## src/rtl/sata_prim_pkg.sv

```systemverilog
// Shared SATA link-layer definitions: primitive dwords, primitive codes, CRC and
// scrambler constants, and the combinational decode/CRC helpers.
package sata_prim_pkg;

  localparam int unsigned MaxDwDefault = 2049;

  localparam logic [31:0] CrcInit = 32'h5232_5032;
  localparam logic [31:0] CrcPoly = 32'h04C1_1DB7;

  // x^16 + x^15 + x^13 + x^4 + 1, low 16 taps
  localparam logic [15:0] ScrSeed = 16'hFFFF;
  localparam logic [15:0] ScrPoly = 16'hA011;

  localparam logic [31:0] DwAlign  = 32'h7B4A_4ABC;
  localparam logic [31:0] DwCont   = 32'h9999_AA7C;
  localparam logic [31:0] DwDmat   = 32'h3636_B57C;
  localparam logic [31:0] DwEof    = 32'hD5D5_B57C;
  localparam logic [31:0] DwHold   = 32'hD5D5_AA7C;
  localparam logic [31:0] DwHolda  = 32'h9595_AA7C;
  localparam logic [31:0] DwPmack  = 32'h9595_957C;
  localparam logic [31:0] DwPmnak  = 32'hF5F5_957C;
  localparam logic [31:0] DwPmreqP = 32'h1717_B57C;
  localparam logic [31:0] DwPmreqS = 32'h7575_957C;
  localparam logic [31:0] DwRErr   = 32'h5656_B57C;
  localparam logic [31:0] DwRIp    = 32'h5555_B57C;
  localparam logic [31:0] DwROk    = 32'h3535_B57C;
  localparam logic [31:0] DwRRdy   = 32'h4A4A_957C;
  localparam logic [31:0] DwSof    = 32'h3737_B57C;
  localparam logic [31:0] DwSync   = 32'hB5B5_957C;
  localparam logic [31:0] DwWtrm   = 32'h5858_B57C;
  localparam logic [31:0] DwXRdy   = 32'h5757_B57C;

  typedef enum logic [4:0] {
    PrimNone   = 5'd0,
    PrimSync   = 5'd1,
    PrimXRdy   = 5'd2,
    PrimRRdy   = 5'd3,
    PrimSof    = 5'd4,
    PrimEof    = 5'd5,
    PrimWtrm   = 5'd6,
    PrimHold   = 5'd7,
    PrimHolda  = 5'd8,
    PrimRIp    = 5'd9,
    PrimROk    = 5'd10,
    PrimRErr   = 5'd11,
    PrimDmat   = 5'd12,
    PrimPmreqP = 5'd13,
    PrimPmreqS = 5'd14,
    PrimPmack  = 5'd15,
    PrimPmnak  = 5'd16,
    PrimCont   = 5'd17,
    PrimAlign  = 5'd18
  } prim_e;

  // Full-dword match; PrimNone marks an unknown K dword.
  function automatic prim_e prim_decode(input logic [31:0] dw);
    prim_e code;
    case (dw)
      DwSync:   code = PrimSync;
      DwXRdy:   code = PrimXRdy;
      DwRRdy:   code = PrimRRdy;
      DwSof:    code = PrimSof;
      DwEof:    code = PrimEof;
      DwWtrm:   code = PrimWtrm;
      DwHold:   code = PrimHold;
      DwHolda:  code = PrimHolda;
      DwRIp:    code = PrimRIp;
      DwROk:    code = PrimROk;
      DwRErr:   code = PrimRErr;
      DwDmat:   code = PrimDmat;
      DwPmreqP: code = PrimPmreqP;
      DwPmreqS: code = PrimPmreqS;
      DwPmack:  code = PrimPmack;
      DwPmnak:  code = PrimPmnak;
      DwCont:   code = PrimCont;
      DwAlign:  code = PrimAlign;
      default:  code = PrimNone;
    endcase
    return code;
  endfunction

  // One dword folded MSB-first, no reflection, no final xor.
  function automatic logic [31:0] crc_next(input logic [31:0] crc, input logic [31:0] dw);
    logic [31:0] c;
    c = crc;
    for (int i = 31; i >= 0; i--) begin
      if (c[31] ^ dw[i]) c = {c[30:0], 1'b0} ^ CrcPoly;
      else               c = {c[30:0], 1'b0};
    end
    return c;
  endfunction

endpackage

```

## src/rtl/sata_scrambler.sv

```systemverilog
// SATA frame scrambler: 16-bit LFSR producing one 32-bit mask per advance.
// Shared with the transmit path.
module sata_scrambler
  import sata_prim_pkg::*;
(
  input  logic        clk,
  input  logic        rst_n,
  input  logic        reseed,
  input  logic        advance,
  output logic [31:0] mask
);

  logic [15:0] ctx_q;
  logic [15:0] ctx_step;

  // Galois form: mask bit i is the LFSR MSB before the i-th shift.
  always_comb begin
    ctx_step = ctx_q;
    mask     = '0;
    for (int i = 0; i < 32; i++) begin
      mask[i]  = ctx_step[15];
      ctx_step = {ctx_step[14:0], 1'b0} ^ (ctx_step[15] ? ScrPoly : 16'h0000);
    end
  end

  always_ff @(posedge clk) begin
    if (!rst_n || reseed) begin
      ctx_q <= ScrSeed;
    end else if (advance) begin
      ctx_q <= ctx_step;
    end
  end

endmodule

```

## src/rtl/host_link_rx.sv

```systemverilog
// Host SATA link receive front end: primitive decode, ALIGN/CONT handling,
// frame descrambling, CRC check and one-dword holdback so the CRC is never delivered.
module host_link_rx
  import sata_prim_pkg::*;
#(
  parameter int unsigned MAX_DW = MaxDwDefault
) (
  input  logic        clk,
  input  logic        rst_n,
  input  logic        link_up,
  input  logic [31:0] rx_data,
  input  logic        rx_charisk,
  output logic [4:0]  prim,
  output logic        prim_valid,
  output logic        prim_illegal,
  output logic [31:0] fr_data,
  output logic        fr_valid,
  output logic        fr_sof,
  output logic        fr_end,
  output logic        fr_crc_ok,
  output logic        fr_err
);

  localparam int unsigned CntW = $clog2(MAX_DW + 3);

  typedef enum logic {StIdle, StFrame} state_e;

  state_e          state;
  prim_e           prim_q;
  logic            cont_act;
  logic            hold_v;
  logic            sof_pend;
  logic [31:0]     hold;
  logic [31:0]     crc;
  logic [CntW-1:0] count;

  prim_e       code;
  logic        is_sof;
  logic        is_data;
  logic        overflow;
  logic [31:0] mask;
  logic [31:0] desc;
  logic [31:0] crc_upd;

  assign code     = prim_decode(rx_data);
  assign is_sof   = link_up && rx_charisk && (code == PrimSof);
  assign is_data  = link_up && !rx_charisk && !cont_act && (state == StFrame);
  // Count includes the CRC dword, so MAX_DW + 1 dwords are legal.
  assign overflow = (count == CntW'(MAX_DW + 1));
  assign desc     = rx_data ^ mask;
  assign crc_upd  = crc_next(crc, desc);
  assign prim     = prim_q;

  sata_scrambler u_scrambler (
    .clk     (clk),
    .rst_n   (rst_n),
    .reseed  (is_sof),
    .advance (is_data && !overflow),
    .mask    (mask)
  );

  always_ff @(posedge clk) begin
    if (!rst_n) begin
      state        <= StIdle;
      prim_q       <= PrimNone;
      prim_valid   <= 1'b0;
      prim_illegal <= 1'b0;
      fr_data      <= '0;
      fr_valid     <= 1'b0;
      fr_sof       <= 1'b0;
      fr_end       <= 1'b0;
      fr_crc_ok    <= 1'b0;
      fr_err       <= 1'b0;
      cont_act     <= 1'b0;
      hold_v       <= 1'b0;
      sof_pend     <= 1'b0;
      hold         <= '0;
      crc          <= CrcInit;
      count        <= '0;
    end else begin
      prim_valid   <= 1'b0;
      prim_illegal <= 1'b0;
      fr_valid     <= 1'b0;
      fr_sof       <= 1'b0;
      fr_end       <= 1'b0;
      fr_crc_ok    <= 1'b0;
      fr_err       <= 1'b0;

      if (!link_up) begin
        // Only the abort of an open frame is signalled while the link is down.
        if (state == StFrame) begin
          fr_end <= 1'b1;
          fr_err <= 1'b1;
        end
        state    <= StIdle;
        cont_act <= 1'b0;
        hold_v   <= 1'b0;
      end else if (rx_charisk) begin
        if (code == PrimNone) begin
          prim_illegal <= 1'b1;
        end else if (code == PrimCont) begin
          cont_act <= 1'b1;
        end else if (code != PrimAlign) begin
          cont_act   <= 1'b0;
          prim_q     <= code;
          prim_valid <= 1'b1;
          if (code == PrimSof) begin
            if (state == StFrame) begin
              fr_end <= 1'b1;
              fr_err <= 1'b1;
            end
            state    <= StFrame;
            crc      <= CrcInit;
            count    <= '0;
            hold     <= '0;
            hold_v   <= 1'b0;
            sof_pend <= 1'b1;
          end else if (code == PrimEof && state == StFrame) begin
            // The held dword is the CRC and is dropped here.
            fr_end    <= 1'b1;
            fr_crc_ok <= (crc == '0);
            state     <= StIdle;
            hold_v    <= 1'b0;
          end
        end
      end else if (is_data) begin
        if (overflow) begin
          fr_end <= 1'b1;
          fr_err <= 1'b1;
          state  <= StIdle;
          hold_v <= 1'b0;
        end else begin
          crc    <= crc_upd;
          count  <= count + CntW'(1);
          hold   <= desc;
          hold_v <= 1'b1;
          if (hold_v) begin
            fr_data  <= hold;
            fr_valid <= 1'b1;
            fr_sof   <= sof_pend;
            sof_pend <= 1'b0;
          end
        end
      end
    end
  end

endmodule
```

## config.mk

```make
export PLATFORM = ihp-sg13g2
export DESIGN_NAME = host_link_rx
export DESIGN_NICKNAME = d
export VERILOG_FILES = /design/src/rtl/sata_prim_pkg.sv /design/src/rtl/sata_scrambler.sv /design/src/rtl/host_link_rx.sv
export SDC_FILE = /design/constraint.sdc
export NUM_CORES = 1
export LEC_CHECK = 0
export BUFFER_PORTS_ARGS = -buffer_cell sg13g2_buf_2
export CAP_MARGIN = 20
export CORE_MARGIN = 20
export CORE_UTILIZATION = 56
export DETAILED_ROUTE_END_ITERATION = 10
export HOLD_SLACK_MARGIN = 0.08
export PLACE_DENSITY = 0.78
export SYNTH_ARGS = -nofsm -noshare
export SYNTH_HDL_FRONTEND = slang
export SYNTH_SLANG_ARGS = --single-unit
export TNS_END_PERCENT = 20
```

## constraint.sdc

```tcl
create_clock -name clk -period 4.26 [get_ports clk]
set_input_delay 0.852 -clock clk [delete_from_list [all_inputs] [get_ports clk]]
set_output_delay 0.852 -clock clk [all_outputs]
set_load 0.01 [all_outputs]
```

== Word-level counts from Yosys, hierarchy flattened ==
Index checks and enable logic that the tools add are counted.

* Logic and storage cells: 315
* Flip-flop bits (word level): 140
* Output and inout bits: 44

* Multiplexer cells: 130
* $add $sub $neg: 1
* Reductions and logical operators: 31
* Equal/unequal tests: 29
* Bitwise operators: 107

{| class="wikitable"
|+ Operator list
! kind !! count
|-
| two-way mux 27 bit || 32
|-
| two-way mux 16 bit || 32
|-
| bitwise XOR 16 bit || 32
|-
| two-way mux 32 bit || 14
|-
| inverter 14 bit || 32
|-
| equality test 32 x 31 -> 1 bit, second input constant || 7
|-
| equality test 32 bit, second input constant || 7
|-
| equality test 32 x 30 -> 1 bit, second input constant || 3
|-
| one-hot mux 5 bit (18 select lines) || 1
|-
| two-way mux 12 bit || 7
|-
| two-way mux 1 bit || 44
|-
| equality test 32 x 29 -> 1 bit, second input constant || 1
|-
| logical NOT 32 bit || 1
|-
| bitwise XOR 1 bit || 32
|-
| bitwise XOR 32 bit || 1
|-
| AND reduction 5 bit || 3
|-
| adder 12 x 1 -> 12 bit, second input constant || 1
|-
| equality test 12 bit, second input constant || 1
|-
| equality test 5 x 3 -> 1 bit, second input constant || 2
|-
| inverter 1 bit || 10
|-
| OR reduction 5 bit || 2
|-
| AND reduction 8 bit || 1
|-
| nonzero test 2 bit || 4
|-
| OR reduction 8 bit || 1
|-
| 14 further kinds || 27
|}

== Longest topological paths before layout ==
Gate-level depths: netlist of run 1.

* Depth in word-level cells: 130
* Gate-level depth with buffers: 23
* Depth with buffers taken out: 18

== Modules after synthesis ==
A second synthesis of run 1 with hierarchy kept.

* Cell total of the unflattened synthesis: 1237
* Area total of the unflattened synthesis: 19208.2 um2

{| class="wikitable"
|+ By module, submodules not included
! module !! cells each !! area each (um2) !! instances
|-
| host_link_rx || 1011 || 15737.3 || 1
|-
| sata_scrambler || 226 || 3470.9 || 1
|}

== Least setup slack after synthesis of run 1 ==
OpenSTA, ideal clock, no wires.

* Kind: reg-to-reg
* From: register u_scrambler.ctx_q[13]
* To: register crc[13]
* Path buffers: 2
* Stages on the path, launching flop included: 21
* Path slack: -25 ps
* Arrival time: 4159 ps
* Cell sequence: dfrbpq_1 > buf_16 > xnor2_1 > xnor2_1 > xnor2_1 > xor2_1 > xor2_1 > buf_8 > xor2_1 > xnor2_1 > xnor2_1 > xor2_1 > xnor2_1 > xor2_1 > xor2_1 > xnor2_1 > xnor2_1 > xnor2_1 > xor2_1 > xor2_1 > o21ai_1

* Cells in the longest elaborated chain, start to end: 105
* Elaborated cells between the ends (all ways): 155

{| class="wikitable"
|+ Ends and longest elaborated chain
! element !! RTL line !! text
|-
| start, declared || sata_scrambler.sv:13 || <nowiki>logic [15:0] ctx_q;</nowiki>
|-
| start signal, assigned || sata_scrambler.sv:28 || <nowiki>ctx_q <= ScrSeed;</nowiki>
|-
| start signal, assigned || sata_scrambler.sv:30 || <nowiki>ctx_q <= ctx_step;</nowiki>
|-
| bitwise XOR 16 bit (*) (2 in a row) || sata_scrambler.sv:22 || <nowiki>ctx_step = {ctx_step[14:0], 1'b0} ^ (ctx_step[15] ? ScrPoly : 16'h0000);</nowiki>
|-
| two-way mux 16 bit || sata_scrambler.sv:22 ||
|-
| bitwise XOR 16 bit || sata_scrambler.sv:22 ||
|-
| two-way mux 16 bit || sata_scrambler.sv:22 ||
|-
| bitwise XOR 16 bit || sata_scrambler.sv:22 ||
|-
| two-way mux 16 bit || sata_scrambler.sv:22 ||
|-
| bitwise XOR 16 bit || sata_scrambler.sv:22 ||
|-
| two-way mux 16 bit || sata_scrambler.sv:22 ||
|-
| [87 not listed] || - ||
|-
| two-way mux 27 bit || sata_prim_pkg.sv:87 || <nowiki>if (c[31] ^ dw[i]) c = {c[30:0], 1'b0} ^ CrcPoly;</nowiki>
|-
| inverter 14 bit (no line) || - ||
|-
| two-way mux 27 bit || sata_prim_pkg.sv:87 ||
|-
| inverter 14 bit (no line) || - ||
|-
| two-way mux 27 bit (*) (2 in a row) || sata_prim_pkg.sv:87 ||
|-
| two-way mux 32 bit (*) || host_link_rx.sv:127 || <nowiki>if (overflow) begin</nowiki>
|-
| two-way mux 32 bit (*) || host_link_rx.sv:126 || <nowiki>end else if (is_data) begin</nowiki>
|-
| two-way mux 32 bit (*) || host_link_rx.sv:98 || <nowiki>end else if (rx_charisk) begin</nowiki>
|-
| end signal, assigned || host_link_rx.sv:78 || <nowiki>crc <= CrcInit;</nowiki>
|-
| end signal, assigned || host_link_rx.sv:113 || <nowiki>crc <= CrcInit;</nowiki>
|-
| end signal, assigned || host_link_rx.sv:133 || <nowiki>crc <= crc_upd;</nowiki>
|-
| end, declared || host_link_rx.sv:34 || <nowiki>logic [31:0] crc;</nowiki>
|}

Mark *: on every way between the ends. The rest lies on a longest branch, timed or not. The select of a mux whose other input is x is not followed.
A chain may end at the register's enable or synchronous reset.

== Worst setup path after layout of run 1 ==
* From: register u_scrambler.ctx_q[13]
* To: register crc[3]

* Cells in the longest elaborated chain, start to end: 105
* Elaborated cells between the ends (all ways): 147

{| class="wikitable"
|+ Ends and longest elaborated chain
! element !! RTL line
|-
| bitwise XOR 16 bit (*) (2 in a row) || sata_scrambler.sv:22
|-
| two-way mux 16 bit || sata_scrambler.sv:22
|-
| bitwise XOR 16 bit || sata_scrambler.sv:22
|-
| two-way mux 16 bit || sata_scrambler.sv:22
|-
| bitwise XOR 16 bit || sata_scrambler.sv:22
|-
| two-way mux 16 bit || sata_scrambler.sv:22
|-
| bitwise XOR 16 bit || sata_scrambler.sv:22
|-
| two-way mux 16 bit || sata_scrambler.sv:22
|-
| [87 not listed] || -
|-
| two-way mux 27 bit || sata_prim_pkg.sv:87
|-
| inverter 14 bit (no line) || -
|-
| two-way mux 27 bit || sata_prim_pkg.sv:87
|-
| inverter 14 bit (no line) || -
|-
| two-way mux 27 bit (*) (2 in a row) || sata_prim_pkg.sv:87
|-
| two-way mux 32 bit (*) || host_link_rx.sv:127
|-
| two-way mux 32 bit (*) || host_link_rx.sv:126
|-
| two-way mux 32 bit (*) || host_link_rx.sv:98
|}

Marked as above.

==> flow_summary_export.csv, run 1 <==
group,metric,value,unit
run,drv_cap,0,
drt,drt_first_pass_iters,5,
run_status,status,"finished, violations left",
drt,wl_per_cell,27.6,um
clocking,cts.htree.levels,5,
yosys,ys_types,29,
setup_path,rr_worst_depth,23,
drt,via_count,9689,
placed_design,dp_cells,1510,
pwr,power.internal,0.00484,W
layout,final_util,70.5,%
pwr,p_sw,0.00284,W
drt,wl_metal3,19000,um
setup_path,cp_max_fo,5,
run_status,violations,"max-fanout violations",
setup_path,cp.required,4500,ps
drt,drt-metal2-wl,23400,um
timing,finalSetupTns,0,ps
yosys,yosysWarningCount,1,
die,die_h,227,um
drt,wl_metal4,3090,um
timing,setup_violations,0,
setup_path,crit_arrival,4350,ps
drt,vias_per_cell,5.85,
layout,antenna_cells,0,
die,core_area,0.0338,mm^2
die,row_count,48,
timing,period_needed,4110,ps
pwr,clockPowerShare,20.9,%
pwr,ir_drop,17800,uV
pwr,p_seq_share,22.7,%
drt,drt-initial-drc-count,602,
timing,fin_skew,24.0,ps
placed_design,port_buffers,79,
clocking,cts_buffers,49,
grt,grt_first_pass_wirelength,66400,um
setup_path,path_delay_family,"XOR/XNOR gates",
die,nWellTaps,0,
timing,max_freq,243,MHz
timing,slew_violations,0,
layout,area_growth,21.8,%
timing,drv_fanout,1,
worst_hold_path,min_path_cells,1,
clocking,cts_tree,"built",
grt,grt-ovfl-total,0,
die,die_area,0.0515,mm^2
pwr,p_leak,787,nW
setup_path,cp-end-kind,"register",
layout,nets,1681,
worst_hold_path,hold_class,"reg2reg",
setup_path,max_stage_delay,270,ps
clocking,clkTransAtPathRegs,30,ps
placed_design,hpwlAfterDp,36700,um
pwr,sw_frac_of_total,37.0,%
yosys,synth_top_area_share,35.1,%
layout,mostFrequentLayoutCell,"xnor2_1",
yosys,postSynthCellCount,1236,
pwr,power_density,323,mW/mm^2
drt,drc_errors,0,
setup_path,crit_cells,23,
yosys,yosysTopAreaCell,"dfrbpq_1",
drt,wl,45700,um
clocking,clk_latency,380,ps
clocking,cts_hold_buf,0,
clocking,clock-sinks,140,
die,ios,80,
setup_path,cp_slowest_cell,"dfrbpq_1",
yosys,avgSynthCellArea,15.8,um^2
drt,ant_nets,0,
die,start_util,57.9,%
timing,finalCritPeriodShare,96.5,%
grt,grt_max_degree,17,
clocking,cts_max_path_buffers,3,
grt,grt_pass1_vias,9245,
layout,drive_above_1_share,9.37,%
yosys,ys_ff_latch,140,
grt,grtUsageTotal,11.4,%
clocking,clockRootBuffer,"buf_8",
grt,antenna_found_initial,0,
yosys,synth.area.top_cells,"dfrbpq_1 35%, xnor2_1 31%, xor2_1 9.1%",
setup_path,cp_common_cell,"xnor2_1",
setup_path,worstSetupStartpointType,"register",
layout,most-common-layout-cells,"420 x xnor2_1, 193 x buf_1, 140 x dfrbpq_1, 140 x tiehi, 122 x xor2_1",
setup_path,crit_chain,"xnor2_1 -> xnor2_1 -> xnor2_1 -> buf_1 -> xor2_1 -> xor2_1 -> buf_1 -> xnor2_1 -> xnor2_1 -> xnor2_1 -> xnor2_1 -> xnor2_1 -> buf_8 -> xor2_1 -> xor2_1 -> xnor2_1 -> xnor2_1 -> buf_2 -> xnor2_1 -> buf_1 -> xor2_1 -> a22oi_1 -> nor2_1",
setup_path,path_buf_inv,5,
timing,slew_headroom,75.2,%
layout,finalNonFillerCells,1655,
yosys,syn_area,0.0195,mm^2
timing,hold_viol,0,
placed_design,place.gp.congestion,0.555,
pwr,combinationalPowerShare,56.4,%
timing,worst_slew_pin_slew,623,ps
die,die_w,227,um
yosys,ys_seq_area_share,35.1,%
setup_path,path_class,"reg2reg",
worst paths after layout:
path	start	to	slack (ps)
max reg2reg	u_scrambler.ctx_q[13]	crc[3]	150
max	u_scrambler.ctx_q[13]	crc[3]	150
min reg2reg	sof_pend	fr_sof	270
min	sof_pend	fr_sof	270
worst register-to-register path, stage by stage, from the launching register on:
cell	delay, ps
dfrbpq_1	270
xnor2_1	160
xnor2_1	190
xnor2_1	200
buf_1	190
xor2_1	230
xor2_1	200
buf_1	170
xnor2_1	200
xnor2_1	150
xnor2_1	160
xnor2_1	130
xnor2_1	130
buf_8	110
xor2_1	200
xor2_1	220
xnor2_1	180
xnor2_1	130
buf_2	120
xnor2_1	150
buf_1	190
xor2_1	160
a22oi_1	90
nor2_1	60
metrics by stage:
step                instance area (um^2)  setup WS (ps)  total power, W  hold WS [ps]
finish                             23800            151         0.00769           274
global placement                   21600           -202         0.00557           263
floorplan                          20600          -11.1         0.00477           255
detailed placement                 21600           -276         0.00565           268
global route                       23800          -78.8         0.00805           285
CTS                                23300           15.0         0.00742           271
cell type report:
class / instances / area [um^2]
tie cells: 140 / 1020
flip-flops and latches: 140 / 6860
repair buffers: 299 / 2390
clock buffers: 49 / 1500
clock inverters: 12 / 65.3
multi-input cells: 995 / 11900
fillers: 1532 / 9980
inverters: 20 / 109
what timing repair did:
action / in CTS / in global routing
setup buffers: 24 / 60
pin swaps: 13 / 46
setup endpoints to repair: 25 / 30
resized for setup: 0 / 1
hold endpoints to repair: 0 / 0
cell families after synthesis:
kind of cell              after synthesis  share of synthesized area (%)
other                                   1                         0.0371
DFF                                   140                           35.1
and+or+nand+nor                       328                           14.2
muxes                                   1                         0.0928
xor gates and xnor gates              542                           40.2
AOI/OAI and AO/OA                     124                           6.20
buffers and inverters                 100                           4.17
Yosys cell counts:
cell type / number
xnor2_1: 420
dfrbpq_1: 140
xor2_1: 122
nand2_1: 101
nor2_1: 74
buf_1: 69
nand3_1: 63
a21oi_1: 52
a22oi_1: 47
o21ai_1: 24
inv_1: 20
nor3_1: 18
nor4_1: 16
nand4_1: 13
and2_1: 11
nand2b_1: 10
nor2b_1: 7
and3_1: 6
and4_1: 4
buf_2: 4
buf_8: 4
buf_4: 2
nand3b_1: 2
or3_1: 2
a21o_1: 1
buf_16: 1
mux2_1: 1
or2_1: 1
tiehi: 1
flip-flops by register name, indices dropped and copies added, names as in the netlist, 5 cells and up:
name / count
crc: 32
fr_data: 32
hold: 32
u_scrambler.ctx_q: 16
count: 12
prim: 5
power by group through the flow:
| stage | registers [W] | clock network, W | logic, W |
|---|---|---|---|
| final | 0.00174 | 0.00161 | 0.00434 |
| after detailed placement | 0.00176 | 0 | 0.00389 |
| after floorplan | 0.00176 | 0 | 0.00301 |
| after CTS | 0.00174 | 0.00161 | 0.00406 |
| after global routing | 0.00174 | 0.00169 | 0.00462 |
| after global placement | 0.00176 | 0 | 0.00381 |
per-layer routing:
metal	track usage (%)	up-vias	part of all wire, %
Metal5	0	-	0.31
Metal2	29.1	4457	51
Metal1	-	4817	-
Metal3	17.3	396	42
Metal4	0.795	19	6.8
Note: power is estimated with default switching activity, not from simulation.
==> inputs of run 2 (changes only) <==
Settings changed: SYNTH_HIERARCHICAL set to 1.
==> flow_summary_export.csv, run 2 <==
group,metric,value,unit
timing,finalSetupTns,-95.8,ps
clocking,cts_buffers,49,
layout,area_growth,22.3,%
clocking,clk_latency,380,ps
grt,grt-ovfl-total,0,
die,ios,80,
drt,drt_first_pass_iters,5,
timing,slew_headroom,79.5,%
setup_path,cp_max_fo,4,
yosys,ys_seq_area_share,35.7,%
setup_path,worstSetupStartpointType,"register",
layout,drive_above_1_share,9.89,%
setup_path,cp.required,4510,ps
setup_path,cp_slowest_cell,"xnor2_1",
layout,fillers,1555,
clocking,cts_hold_buf,0,
grt,antenna_found_initial,0,
setup_path,max_stage_delay,220,ps
timing,setup_violations,3,
placed_design,place.gp.congestion,0.545,
timing,drv_fanout,1,
timing,worst_slew_pin_slew,515,ps
timing,worst_slack,-55.9,ps
layout,mostFrequentLayoutCell,"xnor2_1",
placed_design,hpwlAfterDp,35300,um
timing,finalCritPeriodShare,101,%
layout,nets,1685,
pwr,ir_drop,11400,uV
clocking,clock-sinks,140,
drt,via_count,9901,
die,die_area,0.0507,mm^2
yosys,postSynthCellCount,1237,
placed_design,placed_cell_area,0.0213,mm^2
yosys,ys_types,30,
drt,vias_per_cell,5.97,
yosys,ys_ff_latch,140,
drt,drc_errors,0,
yosys,yosysWarningCount,4,
grt,grtUsageTotal,11.3,%
drt,wl_per_cell,27.2,um
clocking,cts_tree,"built",
yosys,synth_top_area_share,35.7,%
die,nWellTaps,0,
timing,fin_skew,10.3,ps
yosys,syn_area,0.0192,mm^2
die,die_w,225,um
yosys,synth_most_common_cell,"xnor2_1",
worst_hold_path,hold_class,"reg2reg",
yosys,synthFlopType,"dfrbpq_1",
timing,slew_violations,0,
setup_path,path_class,"reg2reg",
setup_path,cp-end-kind,"register",
die,core_area,0.0335,mm^2
placed_design,port_buffers,79,
grt,grt_max_degree,17,
layout,most-common-layout-cells,"382 x xnor2_1, 196 x buf_1, 140 x tiehi",
timing,period_needed,4320,ps
clocking,clockRootBuffer,"buf_8",
layout,antenna_cells,0,
yosys,yosysTopAreaCell,"dfrbpq_1",
drt,ant_nets,0,
drt,drt-initial-drc-count,626,
clocking,cts.htree.levels,5,
drt,wl,45100,um
pwr,power_density,309,mW/mm^2
run,drv_cap,0,
setup_path,cp_common_cell,"xnor2_1",
setup_path,path_buf_inv,5,
pwr,p_leak,781,nW
timing,rsz0062_at_grt,"yes",
clocking,clkTransAtPathRegs,30,ps
yosys,synth.area.top_cells,"dfrbpq_1 36%, xnor2_1 29%, xor2_1 6.8%",
setup_path,crit_arrival,4560,ps
die,start_util,57.3,%
die,die_h,225,um
timing,hold_viol,0,
layout,reg.largest.list,"crc x32, fr_data x32, hold x32",
yosys,avgSynthCellArea,15.5,um^2
clocking,cts_max_path_buffers,3,
grt,grt_pass1_vias,9417,
setup_path,path_delay_family,"XOR/XNOR gates",
layout,final_area,0.0235,mm^2
die,row_count,48,
run_status,violations,"max-fanout violations, negative setup slack",
run_status,status,"finished, violations left",
yosys,ys_top_cells_by_count,"382 x xnor2_1, 140 x dfrbpq_1, 90 x xor2_1, 85 x nand3_1, 76 x nand2_1",
timing,max_freq,232,MHz
grt,grt_first_pass_wirelength,65900,um
[run 2: changes by cell type after synthesis, moves of 17 or more]
cell and change:
nand3_1 +22, and2_1 +33, nand2_1 -25, xor2_1 -32, a22oi_1 -25, o21ai_1 +36, xnor2_1 -38, nor2_1 -17
[run 2: repair_timing]
action,in CTS,in global routing
gates cloned,0,0
setup buffers,17,54
resized for setup,2,19
pin swaps,12,58
setup endpoints to repair,31,32
[run 2: per-layer routing]
layer / routed length (um) / global-route usage (%)
Metal5: 8 / 0
Metal4: 3400 / 0.302
Metal3: 20000 / 18.3
Metal2: 21700 / 27.6
[run 2: report_power, final]
part | internal (W) | switching (W)
clock | 0.00112 | 0.000500
combinational | 0.00179 | 0.00211
sequential | 0.00174 | 0.0000000403
total | 0.00465 | 0.00261
[run 2: metrics by stage]
stage	power, W	worst slack [ps]	std cells	hold WS [ps]	utilization (%)
finish	0.00726	-55.9	1659	281	70.1
global route	0.00756	-218	1659	297	70.1
CTS	0.00698	-2.37	1605	281	68.7
detailed placement	0.00532	-460	1527	274	63.7
global placement	0.00527	-365	1527	268	63.7
floorplan	0.00448	-323	1375	255	-
[run 2: layout make-up]
| class | instances | area, um^2 | share of cell area, % |
|---|---|---|---|
| multi-input combinational | 978 | 11400 | 48.7 |
| sequential | 140 | 6870 | 29.2 |
| timing repair buffer | 305 | 2420 | 10.3 |
| clock buffer | 49 | 1500 | 6.40 |
| tie | 140 | 1020 | 4.32 |
| inverter | 35 | 191 | 0.811 |
| clock inverter | 12 | 65.3 | 0.278 |
[run 2: worst reg2reg max path, stage by stage, from the launching register on]
cell	delay, ps
dfrbpq_2	200
xnor2_1	140
xnor2_1	170
xor2_1	160
buf_2	140
xnor2_1	100
buf_2	130
xnor2_1	140
xnor2_1	160
xnor2_1	140
xnor2_1	140
xnor2_1	150
xnor2_1	170
xnor2_1	210
buf_1	140
xnor2_1	140
xnor2_1	190
xnor2_1	220
xor2_1	180
buf_1	140
xnor2_1	140
xnor2_1	180
buf_1	120
xnor2_1	150
xnor2_1	130
xnor2_1	120
xnor2_1	120
a22oi_1	80
[run 2: cell families (layout without fill, tap and decap cells)]
group / after synthesis / in the layout / synth area share, %
mux: 1 / 1 / 0.0945
other cells: 2 / 140 / 0.0756
compound gates: 144 / 144 / 7.17
xor+xnor: 472 / 472 / 35.7
buf+inv: 117 / 401 / 4.70
simple gates: 361 / 361 / 16.6
flops: 140 / 140 / 35.7
[run 2: final timing paths]
kind	start	to	slack, ps	depth (start not counted)
max	u_scrambler/ctx_q[7]	crc[12]	-60	27
min	sof_pend	fr_sof	280	1
max reg2reg	u_scrambler/ctx_q[7]	crc[12]	-60	27
min reg2reg	sof_pend	fr_sof	280	1
==> inputs of run 3 (changes only) <==
Settings changed: CORE_UTILIZATION 56 to 49, PLACE_DENSITY 0.78 to 0.69.
==> flow_summary_export.csv, run 3 (synthesis results as in run 2) <==
group,metric,value,unit
timing,rsz0062_at_grt,"yes",
drt,drt_first_pass_iters,4,
drt,wl,44900,um
pwr,power_density,310,mW/mm^2
drt,drc_errors,0,
setup_path,rr_worst_depth,25,
grt,antenna_found_initial,0,
run_status,status,"finished, violations left",
setup_path,cp_max_fo,4,
layout,drive_above_1_share,9.67,%
clocking,cts_max_path_buffers,3,
clocking,clkTransAtPathRegs,30,ps
clocking,clockRootBuffer,"buf_8",
drt,drt-initial-drc-count,540,
grt,grt_max_degree,17,
pwr,p_leak,1050,nW
layout,reg.largest.list,"crc x32, fr_data x32, hold x32",
drt,ant_nets,0,
setup_path,path_class,"reg2reg",
grt,grtUsageTotal,10.2,%
layout,area_growth,22.2,%
setup_path,r2r-start,"u_scrambler/ctx_q[7]",
timing,worst_slew_pin_slew,629,ps
die,row_count,51,
placed_design,place.gp.congestion,0.532,
drt,vias_per_cell,5.73,
pwr,ir_drop,14000,uV
placed_design,placed_cell_area,0.0215,mm^2
layout,final_area,0.0235,mm^2
run,drv_cap,0,
clocking,cts_buffers,49,
grt,grt_pass1_vias,9485,
placed_design,port_buffers,79,
die,ios,80,
die,die_area,0.0566,mm^2
timing,slew_violations,0,
die,die_h,238,um
worst_hold_path,min_path_cells,1,
drt,wl_per_cell,27.1,um
setup_path,r2r-end,"crc[8]",
setup_path,reg2reg_slack,70,ps
clocking,clk_latency,390,ps
clocking,cts_tree,"built",
clocking,clock-sinks,140,
clocking,cts.htree.levels,5,
setup_path,cp-end-kind,"register",
placed_design,hpwlAfterDp,36500,um
timing,slew_headroom,74.9,%
worst_hold_path,hold_start,"sof_pend",
layout,fillers,2018,
die,die_w,238,um
die,nWellTaps,0,
grt,grt_first_pass_wirelength,66700,um
drt,via_count,9473,
timing,finalSetupTns,0,ps
setup_path,worstSetupStartpointType,"register",
timing,hold_viol,0,
timing,drv_fanout,1,
timing,period_needed,4190,ps
timing,fin_skew,30.4,ps
layout,mostFrequentLayoutCell,"xnor2_1",
layout,most-common-layout-cells,"382 x xnor2_1, 193 x buf_1, 140 x tiehi",
timing,setup_violations,0,
setup_path,cp.required,4480,ps
timing,max_freq,239,MHz
layout,antenna_cells,0,
layout,nets,1680,
run_status,violations,"max-fanout violations",
worst_hold_path,min_to,"fr_sof",
die,start_util,50.4,%
die,core_area,0.0381,mm^2
timing,finalCritPeriodShare,98.3,%
worst_hold_path,hold_class,"reg2reg",
grt,grt-ovfl-total,0,
setup_path,crit_arrival,4410,ps
[run 3: critical path, stage by stage, from the launching register on]
cell and delay [ps]:
dfrbpq_2 210, xnor2_1 120, xnor2_1 160, xor2_1 180
buf_1 130, xnor2_1 190, xnor2_1 160, xnor2_1 190
xnor2_1 140, xnor2_1 120, xnor2_1 150, xnor2_1 190
xnor2_1 160, buf_4 150, xnor2_1 110, xnor2_1 160
xnor2_1 130, buf_2 130, xor2_1 220, xnor2_1 180
xor2_1 190, xnor2_1 190, xor2_1 170, buf_2 130
xnor2_1 70, o21ai_1 90
[run 3: how the worst max path moves through the flow]
stage / cells after the start / slack, ps / to / startpoint
final: 25 / 70 / crc[8] / u_scrambler/ctx_q[7]
after global routing: 26 / -150 / crc[2] / u_scrambler/ctx_q[10]
after CTS: 25 / -10 / crc[24] / u_scrambler/ctx_q[7]
after detailed placement: 25 / -260 / crc[24] / u_scrambler/ctx_q[7]
after global placement: 24 / -70 / crc[13] / u_scrambler/ctx_q[7]
after floorplan: 24 / -320 / crc[10] / u_scrambler/ctx_q[10]
[run 3: cell type report]
class | count | area (um^2) | area share, %
Clock buffer | 49 | 1500 | 6.41
Clock inverter | 12 | 65.3 | 0.278
Inverter | 35 | 191 | 0.812
Multi-Input combinational cell | 978 | 11400 | 48.7
Sequential cell | 140 | 6860 | 29.2
Tie cell | 140 | 1020 | 4.33
Timing Repair Buffer | 300 | 2400 | 10.2
[run 3: where the power goes]
part           total [W]  switching (W)  internal, W
Combinational    0.00392        0.00207      0.00185
Sequential       0.00174   0.0000000431      0.00174
Clock            0.00161       0.000491      0.00112
Total            0.00727        0.00256      0.00471
[run 3: metal layers]
layer	up-vias	part of all wire [%]	wire length, um	global-route usage [%]
Metal5	-	0.11	48	0
Metal4	7	5.6	2530	0.412
Metal3	357	44	19500	16.3
Metal2	4280	51	22700	24.9
Metal1	4829	-	-	-
[run 3: metrics by stage]
step / power, W / util (%) / hold slack (ps) / std cells / setup WS [ps]
floorplan: 0.00448 / - / 255 / 1375 / -323
global route: 0.00760 / 61.6 / 286 / 1654 / -154
global placement: 0.00533 / 56.4 / 263 / 1546 / -69.7
detailed placement: 0.00536 / 56.4 / 264 / 1546 / -258
finish: 0.00727 / 61.6 / 269 / 1654 / 73.4
CTS: 0.00703 / 60.8 / 272 / 1618 / -10.1
[run 3: repair_timing]
action,CTS,global route
pin swaps,6,51
hold buffers,0,0
hold endpoints to repair,0,0
resized for setup,1,13
setup buffers,11,37
setup endpoints to repair,29,32
